[config.mk]
export PLATFORM = asap7
export DESIGN_NAME = pipelined_cla_subtractor
export DESIGN_NICKNAME = d
export VERILOG_FILES = /design/src/rtl/pipelined_cla_subtractor.sv
export SDC_FILE = /design/constraint.sdc
export NUM_CORES = 1
export LEC_CHECK = 0
export BUFFER_PORTS_ARGS = -buffer_cell BUFx2_ASAP7_75t_R
export CAP_MARGIN = 10
export CORE_MARGIN = 1.2
export CORE_UTILIZATION = 54
export CORNER = BC
export CTS_BUF_LIST = BUFx8_ASAP7_75t_R BUFx16f_ASAP7_75t_R
export CTS_CLUSTER_DIAMETER = 8
export DETAILED_ROUTE_END_ITERATION = 10
export PLACE_DENSITY = 0.76
export RECOVER_POWER = 25
export SLEW_MARGIN = 20
export SYNTH_ARGS = -nofsm -noshare
export SYNTH_HDL_FRONTEND = slang
export SYNTH_SLANG_ARGS = --single-unit
[constraint.sdc]
# times in ps, capacitances in fF
create_clock -name clk -period 469 [get_ports clk]
set_input_delay 46.9 -clock clk [delete_from_list [all_inputs] [get_ports clk]]
set_output_delay 46.9 -clock clk [all_outputs]
set_load 2 [all_outputs]
[src/rtl/pipelined_cla_subtractor.sv]
// Pipelined CLA subtractor: one STAGE_WIDTH slice of a - b - bin per stage, NUM_STAGES cycles accept-to-out_valid.
// Valid/ready both sides; stalled stages hold while empty stages ahead of them keep filling, so bubbles collapse.
module pipelined_cla_subtractor #(
  parameter int WIDTH       = 16,
  parameter int STAGE_WIDTH = 4
) (
  input  logic             clk,
  input  logic             rst,
  input  logic             in_valid,
  output logic             in_ready,
  input  logic [WIDTH-1:0] a,
  input  logic [WIDTH-1:0] b,
  input  logic             bin,
  output logic             out_valid,
  input  logic             out_ready,
  output logic [WIDTH-1:0] diff,
  output logic             bout,
  output logic             ovf
);

  localparam int NUM_STAGES = WIDTH / STAGE_WIDTH;

  // Operands travel whole; each stage only reads its own slice of them.
  typedef struct packed {
    logic [WIDTH-1:0] a;
    logic [WIDTH-1:0] b;
    logic [WIDTH-1:0] diff;
    logic             brw;
  } beat_t;

  beat_t                 st_q    [NUM_STAGES];
  beat_t                 st_d    [NUM_STAGES];
  beat_t                 src     [NUM_STAGES];
  beat_t                 nxt     [NUM_STAGES];
  logic [STAGE_WIDTH:0]  slc     [NUM_STAGES];
  logic [NUM_STAGES-1:0] src_vld;
  logic [NUM_STAGES-1:0] v_q, v_d, ld;
  logic                  ovf_q, ovf_d;

  function automatic logic [STAGE_WIDTH:0] sub_slice(
    input logic [STAGE_WIDTH-1:0] x,
    input logic [STAGE_WIDTH-1:0] y,
    input logic                   bi
  );
    logic [STAGE_WIDTH-1:0] g, p, d;
    logic [STAGE_WIDTH:0]   br;
    g     = ~x & y;
    p     = ~(x ^ y);
    br    = '0;
    d     = '0;
    br[0] = bi;
    for (int i = 0; i < STAGE_WIDTH; i++) begin
      br[i+1] = g[i] | (p[i] & br[i]);
      d[i]    = x[i] ^ y[i] ^ br[i];
    end
    return {br[STAGE_WIDTH], d};
  endfunction

  always_comb begin
    // A stage can load when it is empty or everything ahead of it moves this cycle.
    ld[NUM_STAGES-1] = ~v_q[NUM_STAGES-1] | out_ready;
    for (int k = NUM_STAGES - 2; k >= 0; k--) begin
      ld[k] = ~v_q[k] | ld[k+1];
    end

    src_vld[0]  = in_valid;
    src[0].a    = a;
    src[0].b    = b;
    src[0].diff = '0;
    src[0].brw  = bin;
    for (int k = 1; k < NUM_STAGES; k++) begin
      src_vld[k] = v_q[k-1];
      src[k]     = st_q[k-1];
    end

    ovf_d = ovf_q;
    for (int k = 0; k < NUM_STAGES; k++) begin
      slc[k] = sub_slice(src[k].a[k*STAGE_WIDTH +: STAGE_WIDTH],
                         src[k].b[k*STAGE_WIDTH +: STAGE_WIDTH],
                         src[k].brw);
      nxt[k] = src[k];
      nxt[k].diff[k*STAGE_WIDTH +: STAGE_WIDTH] = slc[k][STAGE_WIDTH-1:0];
      nxt[k].brw = slc[k][STAGE_WIDTH];
      v_d[k]  = ld[k] ? src_vld[k] : v_q[k];
      st_d[k] = (ld[k] && src_vld[k]) ? nxt[k] : st_q[k];
    end

    if (ld[NUM_STAGES-1] && src_vld[NUM_STAGES-1]) begin
      ovf_d = (nxt[NUM_STAGES-1].a[WIDTH-1] ^ nxt[NUM_STAGES-1].b[WIDTH-1]) &
              (nxt[NUM_STAGES-1].diff[WIDTH-1] ^ nxt[NUM_STAGES-1].a[WIDTH-1]);
    end
  end

  always_ff @(posedge clk or posedge rst) begin
    if (rst) begin
      v_q   <= '0;
      ovf_q <= 1'b0;
      for (int k = 0; k < NUM_STAGES; k++) begin
        st_q[k] <= '0;
      end
    end else begin
      v_q   <= v_d;
      ovf_q <= ovf_d;
      for (int k = 0; k < NUM_STAGES; k++) begin
        st_q[k] <= st_d[k];
      end
    end
  end

  assign in_ready  = ld[0];
  assign out_valid = v_q[NUM_STAGES-1];
  assign diff      = st_q[NUM_STAGES-1].diff;
  assign bout      = st_q[NUM_STAGES-1].brw;
  assign ovf       = ovf_q;

endmodule

==> results of run 1 <==
==> cells by family after synthesis <==
group | Yosys count
adders and majority gates | 16
DFF | 97
other | 1
and+or+nand+nor | 44
buffers and inverters | 117
AOI/OAI and AO/OA | 157
==> final cells by class <==
class	instances	area [um2]
Inverter	87	3.805
Tie cell	97	4.243
Fill cell	625	42.05
Clock buffer	11	1.925
Sequential cell	97	36.77
Multi-Input combinational cell	217	23.63
Clock inverter	5	0.3645
Timing Repair Buffer	60	4.432
Tap cell	80	2.333
==> layout by cell type, fill, tap and decap left out <==
master / netlist / final
NAND2x2_ASAP7_75t_R: 2 / 2
AOI21x1_ASAP7_75t_R: 44 / 44
AO21x1_ASAP7_75t_R: 36 / 36
BUFx2_ASAP7_75t_R: 20 / 56
OAI21x1_ASAP7_75t_R: 2 / 2
AND3x1_ASAP7_75t_R: 20 / 20
TIEHIx1_ASAP7_75t_R: 1 / 97
DFFASRHQNx1_ASAP7_75t_R: 97 / 97
OR5x1_ASAP7_75t_R: 1 / 1
OA21x2_ASAP7_75t_R: 74 / 74
OR2x2_ASAP7_75t_R: 2 / 2
OR4x1_ASAP7_75t_R: 1 / 1
FAx1_ASAP7_75t_R: 16 / 16
INVx4_ASAP7_75t_R: 0 / 2
NOR3x1_ASAP7_75t_R: 1 / 1
OA31x2_ASAP7_75t_R: 1 / 1
INVx3_ASAP7_75t_R: 0 / 2
BUFx8_ASAP7_75t_R: 0 / 11
INVx1_ASAP7_75t_R: 87 / 88
NAND2x1_ASAP7_75t_R: 2 / 2
NOR2x1_ASAP7_75t_R: 3 / 3
OR3x1_ASAP7_75t_R: 12 / 12
BUFx3_ASAP7_75t_R: 6 / 4
==> sequential cells by signal, summed over array words and instances, names as in the netlist <==
register,cells
v_q,4
ovf,1
bout,1
diff,16
nxt,72
src,3
==> how the worst max path moves through the flow <==
| stage | to |
|---|---|
| 3_5_place_dp | nxt[57] |
| 4_1_cts | nxt[74] |
| 3_3_place_gp | nxt[75] |
| 5_1_grt | nxt[75] |
| 2_1_floorplan | bout |
| 6_report | nxt[75] |
==> routing by layer <==
| layer | global-route usage (%) | share of wire, % | vias to the layer above |
|---|---|---|---|
| M1 | - | - | 1522 |
| M2 | 17.61 | 38 | 2277 |
| M3 | 14.30 | 48 | 221 |
| M4 | 2.253 | 9.8 | 34 |
| M5 | 2.948 | 3.8 | 0 |
| M6 | 0 | 0 | 0 |
| M7 | 0 | 0 | - |
==> synthesized netlist by cell type <==
cell type,instances,share of area [%]
NOR3x1_ASAP7_75t_R,1,0.24
OR4x1_ASAP7_75t_R,1,0.15
BUFx3_ASAP7_75t_R,6,0.78
BUFx2_ASAP7_75t_R,20,2.2
OR3x1_ASAP7_75t_R,12,1.6
INVx1_ASAP7_75t_R,87,5.7
OA31x2_ASAP7_75t_R,1,0.33
OAI21x1_ASAP7_75t_R,2,0.35
TIEHIx1_ASAP7_75t_R,1,0.065
FAx1_ASAP7_75t_R,16,4.9
BUFx12f_ASAP7_75t_R,1,0.39
BUFx6f_ASAP7_75t_R,1,0.22
AOI21x1_ASAP7_75t_R,44,7.7
OA21x2_ASAP7_75t_R,74,11
OR5x1_ASAP7_75t_R,1,0.17
NOR2x1_ASAP7_75t_R,3,0.39
NAND2x2_ASAP7_75t_R,2,0.44
NAND2x1_ASAP7_75t_R,2,0.26
OR2x2_ASAP7_75t_R,2,0.26
AND3x1_ASAP7_75t_R,20,2.6
AO21x1_ASAP7_75t_R,36,4.7
BUFx4f_ASAP7_75t_R,2,0.35
DFFASRHQNx1_ASAP7_75t_R,97,55
==> power breakdown <==
group          internal [uW]  total [uW]  leakage, uW  switching (uW)
combinational            187         370       0.0211             184
sequential               433         500       0.0120            66.4
clock                    111         219      0.00192             108
total                    731        1090       0.0350             358
==> through the flow <==
| step | cells | util, % | instance area (um2) | setup slack, ps |
|---|---|---|---|---|
| after floorplan | 528 | - | 71.08 | 244.4 |
| after global placement | 638 | 62.93 | 75.23 | 164.3 |
| after detailed placement | 638 | 62.93 | 75.23 | 158.4 |
| after CTS | 654 | 64.84 | 77.52 | 156.8 |
| after global routing | 654 | 64.83 | 77.51 | 143.2 |
| final | 654 | 64.83 | 77.51 | 149.2 |
==> results_tabular.tex, run 1 <==
\begin{tabular}{lr}
\hline
Metric & Value \\
\hline
\multicolumn{2}{l}{\textbf{Status}} \\
\quad Outcome & finished with violations \\
\quad Violations in the final reports & max-capacitance violations, max-slew violations \\
\multicolumn{2}{l}{\textbf{Timing}} \\
\quad Final number of setup-violating endpoints & 0 \\
\quad Relative slew slack & -25.08\% \\
\quad Final worst hold slack & 17.17 ps \\
\quad Fmax achieved & 3127 MHz \\
\quad Count of pins over their slew limit & 64 \\
\quad Clk\_skew & 3.125 ps \\
\quad Measured slew at the worst slew-check pin & 400.2 ps \\
\quad Final period demand of the worst path & 319.8 ps \\
\quad Final number of hold-violating endpoints & 0 \\
\quad Unrepaired setup endpoints after global routing & false \\
\quad Fin Setup TNS & 0 ps \\
\quad Final period utilization & 68.18\% \\
\multicolumn{2}{l}{\textbf{GRT}} \\
\quad Vias in the first global route & 3929 \\
\quad Total routing resource utilization after global routing & 7.490\% \\
\quad Total congestion overflow & 0 \\
\quad Global-route wire length before repair & 1.808 mm \\
\quad Maximum number of pins on one net before global-route repair & 64 \\
\multicolumn{2}{l}{\textbf{Synth}} \\
\quad Simple-gate share of the synthesized area & 6.104\% \\
\quad Summed instance area of the synthesized netlist & 66.88 um2 \\
\quad Avg Cell Area, Syn & 0.1548 um2 \\
\quad Dominant combinational cell family by area after synthesis & compound AO/OA/AOI/OAI gates \\
\quad Post-synthesis sequential element count & 97 \\
\quad Parity-gate share of the synthesized area counting xor and xnor cells & 0\% \\
\quad Syn. warnings & 1 \\
\quad Count of unique library cells instantiated by Yosys & 23 \\
\quad Share of the yosys chip area belonging to registers & 54.98\% \\
\quad Arithmetic-cell share of the synthesized area counting full adders, half adders and majority gates & 4.883\% \\
\quad Fraction of the mapped netlist area in compound gates & 24.35\% \\
\quad Cell count after synthesis & 432 \\
\multicolumn{2}{l}{\textbf{Detailed routing}} \\
\quad 1st-iter DRT viols & 145 \\
\quad Via-to-Cell Ratio & 6.199 \\
\quad DR WL/cell & 1.599 um \\
\quad M3 Wirelength & 503 um \\
\quad Drc violations & 0 \\
\quad DRT Pass-1 Iters & 4 \\
\quad Residual antenna-violating net count after detailed routing & 0 \\
\quad M4 wire len & 103 um \\
\quad DRT M2 WL & 398 um \\
\quad Aggregate routed wire length & 1.046 mm \\
\quad Vias after detailed routing & 4054 \\
\multicolumn{2}{l}{\textbf{Worst setup path}} \\
\quad Slowest-stage cell, CP & OR4x1\_ASAP7\_75t\_R \\
\quad Worst setup slack for register-to-register paths & 149 ps \\
\quad Critical path required time & 497 ps \\
\quad Data arrival, critical path & 348 ps \\
\quad Slowest Stage Delay on Critical Path & 92 ps \\
\quad Crit. End Element & register \\
\quad Kind of start point of the critical path & register \\
\quad Setup Crit Path Kind & register to register \\
\quad Crit-path leading delay family & simple AND/OR/NAND/NOR gates \\
\quad Worst-path cell chain & OR4x1 > NAND2x2 > OA21x2 \\
\quad Stages on worst setup path & 3 \\
\quad Worst reg2reg endpoint & nxt[75] \\
\quad Startpoint of the most critical register-to-register path & v\_q[1] \\
\quad Crit path launch & v\_q[1] \\
\quad Reg2reg path depth & 3 \\
\quad Buf/Inv on CP & 0 \\
\quad Critical Path Fanout Max & 27 \\
\multicolumn{2}{l}{\textbf{Power}} \\
\quad Pleak & 0.03499 uW \\
\quad Total power of the final layout & 1089 uW \\
\quad Power density normalized to cell area & 14050 nW/um2 \\
\quad Worst vdd rail ir drop & 7.317 mV \\
\multicolumn{2}{l}{\textbf{Floorplan}} \\
\quad Floorplan Core Area & 119.6 um2 \\
\quad Die Y-Extent & 13.53 um \\
\quad Number of primary I/O pins & 57 \\
\quad Row count & 40 \\
\quad Initial core utilization & 55.94\% \\
\quad Total die area & 183.0 um2 \\
\quad Width of the chip & 13.53 um \\
\multicolumn{2}{l}{\textbf{CTS}} \\
\quad CTS buffer count & 9 \\
\quad Register clock-pin slew on the reported worst setup and hold paths & 15 ps \\
\quad Clock root buffer & BUFx8\_ASAP7\_75t\_R \\
\quad Clock tree from TritonCTS & built \\
\quad Setup repair bufs after CTS & 0 \\
\quad Clock Latency Late Sink & 42 ps \\
\quad Count of hold-fix buffers inserted at cts & 0 \\
\quad Deepest level of the CTS H-tree & 3 \\
\quad Clock tree buffer depth & 2 \\
\quad Clock Sinks & 97 \\
\quad Cts repair resizes & 0 \\
\multicolumn{2}{l}{\textbf{Cells and area}} \\
\quad Diodes inserted & 0 \\
\quad Layout Area Growth over Synthesis & 15.89\% \\
\quad Number of nets at the end of the flow & 622 \\
\quad Share of final-layout standard cells stronger than drive strength 1 & 26.83\% \\
\multicolumn{2}{l}{\textbf{Hold path}} \\
\quad Hold path endpoint & nxt[122] \\
\quad Hold Crit Class & input port to register \\
\quad Number of cells traversed by the worst hold path & 2 \\
\quad Hold\_sp & b[7] \\
\multicolumn{2}{l}{\textbf{Place}} \\
\quad Port Buf Inserts & 56 \\
\quad HPWL reported at the end of detailed placement & 766.5 um \\
\quad Placer congestion estimate & 0.5203 \\
\multicolumn{2}{l}{\textbf{Flow run}} \\
\quad Max\_cap viols & 1 \\
\hline
\end{tabular}
Note: power is estimated with default switching activity, not from simulation.
==> run 2: changes to the inputs <==
- clock period: 469 -> 310 ps (I/O delays scaled with it)
==> run 2 against run 1 <==
The flow now finishes without violations. Clock-buffer cell count decreased by 1. Via count decreased by 0.59%. Cell count increased by 0.61%. Flip-flop and latch count unchanged. First-iteration DRC count decreased by 22%. Non-clock buffer count increased by 4. Critical path type is now register to primary output. Clock power increased by 40%. Critical path depth unchanged. Global-route usage about the same. Hold slack got worse by 16 ps. Critical endpoint is now in_ready. Power increased by 49%.
==> results_tabular.tex, run 2 (synthesis results as in run 1) <==
\begin{tabular}{lr}
\hline
Metric & Value \\
\hline
\multicolumn{2}{l}{\textbf{Status}} \\
\quad Outcome & complete, no violations \\
\multicolumn{2}{l}{\textbf{Power}} \\
\quad Worst vdd rail ir drop & 10.48 mV (+43\%) \\
\quad Power density normalized to cell area & 20910 nW/um2 (+49\%) \\
\quad Pleak & 0.03503 uW (+0.11\%) \\
\quad Total power of the final layout & 1623 uW (+49\%) \\
\multicolumn{2}{l}{\textbf{CTS}} \\
\quad Clock Sinks & 97 (unchanged) \\
\quad Setup repair bufs after CTS & 0 (unchanged) \\
\quad Clock root buffer & BUFx8\_ASAP7\_75t\_R \\
\quad Clock Latency Late Sink & 42 ps (about the same) \\
\quad Count of hold-fix buffers inserted at cts & 0 (unchanged) \\
\quad Register clock-pin slew on the reported worst setup and hold paths & 13 ps (-2 ps) \\
\quad Clock tree from TritonCTS & built \\
\quad Deepest level of the CTS H-tree & 3 (unchanged) \\
\quad CTS buffer count & 9 (unchanged) \\
\quad Cts repair resizes & 0 (unchanged) \\
\quad Clock tree buffer depth & 2 (unchanged) \\
\multicolumn{2}{l}{\textbf{Timing}} \\
\quad Fmax achieved & 4058 MHz \\
\quad PnR worst setup slack & 63.59 ps (-85.64 ps) \\
\quad Final period demand of the worst path & 246.4 ps \\
\quad Final number of setup-violating endpoints & 0 (unchanged) \\
\quad Fin Setup TNS & 0 ps (unchanged) \\
\quad Unrepaired setup endpoints after global routing & false \\
\quad Final worst hold slack & 1.534 ps (-15.64 ps) \\
\quad Final period utilization & 79.49\% \\
\quad Count of pins over their slew limit & 0 (-100\%) \\
\quad Clk\_skew & 2.597 ps (-0.5281 ps) \\
\quad Final number of hold-violating endpoints & 0 (unchanged) \\
\quad Relative slew slack & 32.40\% (+57 points) \\
\quad Measured slew at the worst slew-check pin & 216.3 ps (-183.9 ps) \\
\multicolumn{2}{l}{\textbf{Detailed routing}} \\
\quad Via-to-Cell Ratio & 6.125 (-1.2\%) \\
\quad DRT Pass-1 Iters & 3 (-1) \\
\quad Residual antenna-violating net count after detailed routing & 0 (unchanged) \\
\quad Aggregate routed wire length & 1.048 mm (+0.19\%) \\
\quad DR WL/cell & 1.593 um (-0.42\%) \\
\quad 1st-iter DRT viols & 113 (-22\%) \\
\quad Drc violations & 0 (unchanged) \\
\quad Vias after detailed routing & 4030 (-0.59\%) \\
\multicolumn{2}{l}{\textbf{Place}} \\
\quad Port Buf Inserts & 56 (unchanged) \\
\quad Post-placement worst setup slack & 83.75 ps (-74.62 ps) \\
\quad Placer congestion estimate & 0.5244 (+0.79\%) \\
\quad HPWL reported at the end of detailed placement & 768.2 um (+0.22\%) \\
\quad Placed Area & 75.64 um2 (+0.54\%) \\
\multicolumn{2}{l}{\textbf{Floorplan}} \\
\quad Number of primary I/O pins & 57 (unchanged) \\
\quad Floorplan Core Area & 119.6 um2 (unchanged) \\
\quad Die Y-Extent & 13.53 um (unchanged) \\
\quad Width of the chip & 13.53 um (unchanged) \\
\quad Total die area & 183.0 um2 (unchanged) \\
\quad Initial core utilization & 55.94\% (unchanged) \\
\quad Row count & 40 (unchanged) \\
\multicolumn{2}{l}{\textbf{GRT}} \\
\quad Vias in the first global route & 3771 (-4.0\%) \\
\quad Global-route wire length before repair & 1.793 mm (-0.83\%) \\
\quad Total routing resource utilization after global routing & 7.448\% (-0.042 points) \\
\quad Total congestion overflow & 0 (unchanged) \\
\quad Maximum number of pins on one net before global-route repair & 67 (+4.7\%) \\
\multicolumn{2}{l}{\textbf{Worst setup path}} \\
\quad Critical path required time & 279 ps (-218 ps) \\
\quad Worst setup slack for register-to-register paths & 85 ps (-64 ps) \\
\quad Setup Crit Path Kind & register to primary output \\
\quad Critical Path Fanout Max & 31 (+15\%) \\
\quad Crit. End Element & primary output \\
\quad Kind of start point of the critical path & register \\
\quad Data arrival, critical path & 215 ps (-132 ps) \\
\multicolumn{2}{l}{\textbf{Cells and area}} \\
\quad Share of final-layout standard cells stronger than drive strength 1 & 26.99\% (+0.16 points) \\
\quad Final-layout fill cell count & 667 (+6.7\%) \\
\quad Max reg flops & 72 (unchanged) \\
\quad Combined flip-flop and latch cell area & 36.77 um2 (unchanged) \\
\quad Diodes inserted & 0 (unchanged) \\
\quad Most frequent cells in the layout & DFFASRHQNx1\_ASAP7\_75t\_R (97), TIEHIx1\_ASAP7\_75t\_R (97), INVx1\_ASAP7\_75t\_R (90) \\
\quad Number of nets at the end of the flow & 626 (+0.64\%) \\
\quad Area of all placed cells without fillers & 77.62 um2 (+0.15\%) \\
\quad Layout Area Growth over Synthesis & 16.07\% \\
\quad Multi-input combinational cell area & 23.63 um2 (unchanged) \\
\multicolumn{2}{l}{\textbf{Flow run}} \\
\quad Max\_cap viols & 0 (-1) \\
\multicolumn{2}{l}{\textbf{Hold path}} \\
\quad Hold Crit Class & input port to register \\
\hline
\end{tabular}
[run 2: path summary, 6_finish.rpt]
check | depth (start not counted) | startpoint | to
worst max-delay path | 3 | v_q[3] | in_ready
worst min-delay path | 2 | out_ready | v_q[3]
worst max register to register | 10 | nxt[29] | diff[15]
worst min register to register | 1 | nxt[54] | nxt[5]
max in group asynchronous | 3 | rst | nxt[76]
min in group asynchronous | 2 | rst | diff[10]
[run 2: power breakdown]
part,switching (uW),internal [uW],total [uW],leakage (uW)
logic,282,284,566,0.0214
registers,96.3,655,751,0.0120
clock network,154,152,306,0.00169
total,533,1090,1620,0.0350
[run 2: layer usage]
metal | track usage, % | vias up | wire length, um
M1 | - | 1530 | -
M2 | 18.05 | 2285 | 416
M3 | 13.79 | 188 | 504
M4 | 2.275 | 27 | 90
M5 | 2.881 | 0 | 37
M6 | 0 | 0 | 0
M7 | 0 | - | 0
[run 2: area by class of cell]
type / count / share of cell area [%]
Clock buffer: 10 / 2.254
Clock inverter: 6 / 0.4132
Inverter: 87 / 4.902
Multi-Input combinational cell: 217 / 30.45
Sequential cell: 97 / 47.37
Tap cell: 80 / 3.005
Tie cell: 97 / 5.466
Timing Repair Buffer: 64 / 6.142
[run 2: metrics by stage]
stage	util (%)	cells
after global placement	63.27	642
after CTS	65.00	658
final	64.93	658
after detailed placement	63.27	642
after global routing	64.93	658
after floorplan	-	528
[run 2: critical path: stages, from the launching register on]
cell	delay, ps
DFFASRHQNx1_ASAP7_75t_R	62
OR5x1_ASAP7_75t_R	44
BUFx3_ASAP7_75t_R	33
BUFx2_ASAP7_75t_R	26
==> run 3: changes to the inputs <==
- clock period: 310 -> 230 ps (I/O delays scaled with it)
==> run 3 against run 2 <==
Clock-buffer cell count rose by 1. Critical path depth up 7. Routed wire length rose by 2.9%. Design area rose by 3.5%. Critical endpoint is now diff[15]. Cell count grew 4.9%. Global-route usage grew 0.18 points. Non-clock buffer count is 32 higher. Via count up 5.0%. First-iteration DRC count grew 8.8%. Largest cell class unchanged. Power grew 38%. Flip-flop and latch count did not move.
==> results_tabular.tex, run 3 (synthesis results as in run 1) <==
\begin{tabular}{lr}
\hline
Metric & Value \\
\hline
\multicolumn{2}{l}{\textbf{Cells and area}} \\
\quad Most frequent cells in the layout & DFFASRHQNx1\_ASAP7\_75t\_R (97), TIEHIx1\_ASAP7\_75t\_R (97), INVx1\_ASAP7\_75t\_R (86) \\
\quad Share of final-layout standard cells stronger than drive strength 1 & 31.48\% (+4.5 points) \\
\quad Core Util, Final & 67.20\% (+2.3 points) \\
\quad Max reg flops & 72 (unchanged) \\
\quad Final-layout fill cell count & 628 (-5.8\%) \\
\quad Layout Area Growth over Synthesis & 20.12\% \\
\quad Number of nets at the end of the flow & 658 (+5.1\%) \\
\quad Diodes inserted & 0 (unchanged) \\
\multicolumn{2}{l}{\textbf{Timing}} \\
\quad Final period demand of the worst path & 228.2 ps \\
\quad Fmax achieved & 4383 MHz \\
\quad Fin Setup TNS & 0 ps (unchanged) \\
\quad Count of pins over their slew limit & 0 (unchanged) \\
\quad Relative slew slack & 35.72\% (+3.3 points) \\
\quad Unrepaired setup endpoints after global routing & true \\
\quad Measured slew at the worst slew-check pin & 205.7 ps (-10.64 ps) \\
\quad Clk\_skew & 3.611 ps (+1.015 ps) \\
\quad Final worst hold slack & 5.764 ps (+4.229 ps) \\
\quad Final period utilization & 99.21\% \\
\quad Final number of setup-violating endpoints & 0 (unchanged) \\
\quad Final number of hold-violating endpoints & 0 (unchanged) \\
\multicolumn{2}{l}{\textbf{CTS}} \\
\quad Clock Sinks & 97 (unchanged) \\
\quad Setup repair bufs after CTS & 0 (unchanged) \\
\quad Register clock-pin slew on the reported worst setup and hold paths & 14 ps (about the same) \\
\quad Clock root buffer & BUFx8\_ASAP7\_75t\_R \\
\quad Clock tree buffer depth & 2 (unchanged) \\
\quad Clock Latency Late Sink & 42 ps (about the same) \\
\quad CTS buffer count & 9 (unchanged) \\
\quad Deepest level of the CTS H-tree & 3 (unchanged) \\
\quad Clock tree from TritonCTS & built \\
\multicolumn{2}{l}{\textbf{Worst setup path}} \\
\quad Slowest-stage cell, CP & DFFASRHQNx1\_ASAP7\_75t\_R \\
\quad Critical path required time & 268 ps (-11 ps) \\
\quad Worst-path cell chain & INVx1 > FAx1 > INVx1 > FAx1 > INVx1 > FAx1 > INVx1 > FAx1 > OR3x1 > OA21x2 \\
\quad Kind of start point of the critical path & register \\
\quad Critical Path Fanout Max & 2 (-94\%) \\
\quad Buf/Inv on CP & 4 (+2) \\
\quad Slowest Stage Delay on Critical Path & 43 ps (-18 ps) \\
\quad Crit-path leading delay family & adder cells \\
\quad Data arrival, critical path & 266 ps (+51 ps) \\
\quad Setup Crit Path Kind & register to register \\
\quad Crit. End Element & register \\
\multicolumn{2}{l}{\textbf{Floorplan}} \\
\quad Initial core utilization & 55.94\% (unchanged) \\
\quad Die Y-Extent & 13.53 um (unchanged) \\
\quad Number of primary I/O pins & 57 (unchanged) \\
\quad Width of the chip & 13.53 um (unchanged) \\
\quad Floorplan Core Area & 119.6 um2 (unchanged) \\
\quad Total die area & 183.0 um2 (unchanged) \\
\quad Row count & 40 (unchanged) \\
\multicolumn{2}{l}{\textbf{Detailed routing}} \\
\quad M3 Wirelength & 528 um (+4.8\%) \\
\quad DR WL/cell & 1.562 um (-1.9\%) \\
\quad 1st-iter DRT viols & 123 (+8.8\%) \\
\quad Aggregate routed wire length & 1.078 mm (+2.9\%) \\
\quad M4 wire len & 100 um (+11\%) \\
\quad Residual antenna-violating net count after detailed routing & 0 (unchanged) \\
\quad Via-to-Cell Ratio & 6.133 (+0.14\%) \\
\quad Drc violations & 0 (unchanged) \\
\quad Vias after detailed routing & 4232 (+5.0\%) \\
\quad DRT M2 WL & 419 um (+0.72\%) \\
\quad DRT Pass-1 Iters & 4 (+1) \\
\multicolumn{2}{l}{\textbf{Power}} \\
\quad Clock network power share & 19.7\% (+0.8 points) \\
\quad NetSw & 734.1 uW (+38\%) \\
\quad Worst vdd rail ir drop & 14.89 mV (+42\%) \\
\quad Total power of the final layout & 2237 uW (+38\%) \\
\quad Switching share of power & 32.82\% (about the same) \\
\quad Sequential share of power & 45.3\% (-1.0 points) \\
\quad Internal power contribution & 1503 uW (+38\%) \\
\quad Pleak & 0.03690 uW (+5.3\%) \\
\quad Power density normalized to cell area & 27840 nW/um2 (+33\%) \\
\quad Logic pwr share & 35.0\% (about the same) \\
\multicolumn{2}{l}{\textbf{Place}} \\
\quad Placer congestion estimate & 0.5116 (-2.4\%) \\
\quad Port Buf Inserts & 56 (unchanged) \\
\quad HPWL reported at the end of detailed placement & 788.3 um (+2.6\%) \\
\multicolumn{2}{l}{\textbf{GRT}} \\
\quad Total routing resource utilization after global routing & 7.628\% (+0.18 points) \\
\quad Total congestion overflow & 0 (unchanged) \\
\quad Global-route wire length before repair & 1.858 mm (+3.6\%) \\
\quad Vias in the first global route & 3986 (+5.7\%) \\
\quad Maximum number of pins on one net before global-route repair & 36 (-46\%) \\
\multicolumn{2}{l}{\textbf{Flow run}} \\
\quad Max\_cap viols & 0 (unchanged) \\
\multicolumn{2}{l}{\textbf{Status}} \\
\quad Outcome & complete, no violations \\
\multicolumn{2}{l}{\textbf{Hold path}} \\
\quad Hold Crit Class & input port to register \\
\hline
\end{tabular}
==> run 3: cell count changes in the layout (fill, tap and decap cells not counted), sizes merged <==
cell	change
BUF	+33
INV	-1
==> run 3: final timing paths <==
check | from | to | slack [ps] | cells after the start
max in group asynchronous | rst | nxt[3] | 96 | 3
min in group asynchronous | rst | nxt[46] | 30 | 2
hold reg to reg | nxt[3] | diff[2] | 39 | 1
setup / recovery | src[0] | diff[15] | 2 | 10
setup reg to reg | src[0] | diff[15] | 2 | 10
hold / removal | out_ready | v_q[3] | 6 | 3
==> run 3: final cells by class <==
cell class | instances | area, um2 | area share [%]
multi-input cells | 217 | 23.63 | 29.42
repair buffers | 96 | 7.261 | 9.038
tie cells | 97 | 4.243 | 5.281
clock buffers | 11 | 1.925 | 2.396
clock inverters | 5 | 0.3499 | 0.4356
inverters | 87 | 3.820 | 4.755
flip-flops and latches | 97 | 36.77 | 45.77
well taps | 80 | 2.333 | 2.904
==> run 3: stage by stage <==
stage                     area [um2]  instances  setup WS, ps
after detailed placement       76.31        649         1.822
after CTS                      80.41        690        -1.280
after floorplan                71.08        528         15.32
final                          80.34        690         1.821
after global routing           80.34        690        -9.326
after global placement         76.31        649         9.141
==> run 3: power groups by stage <==
stage	Combinational (uW)	Clock [uW]	Sequential, uW
after CTS	790	445	1010
after floorplan	661	0	1010
after global routing	829	464	1020
after global placement	767	0	1020
final	783	441	1010
after detailed placement	778	0	1030
==> run 3: worst min-delay path: stages <==
cell,delay (ps)
BUFx2_ASAP7_75t_R,10
BUFx2_ASAP7_75t_R,17
OAI21x1_ASAP7_75t_R,8
==> run 3: what timing repair did <==
item	in CTS	in global routing
endpoints found under the setup margin	1	1
hold buffers	25	0
gates resized for setup	0	1
hold endpoints to repair	25	0
gates cloned	0	0
==> run 3: per-layer routing <==
metal	vias to the layer above	part of all wire, %	global-route usage [%]
M1	1594	-	-
M2	2405	39	18.15
M3	205	49	14.75
M4	28	9.3	2.209
M5	0	2.7	2.566
M6	0	0	0
M7	-	0	0
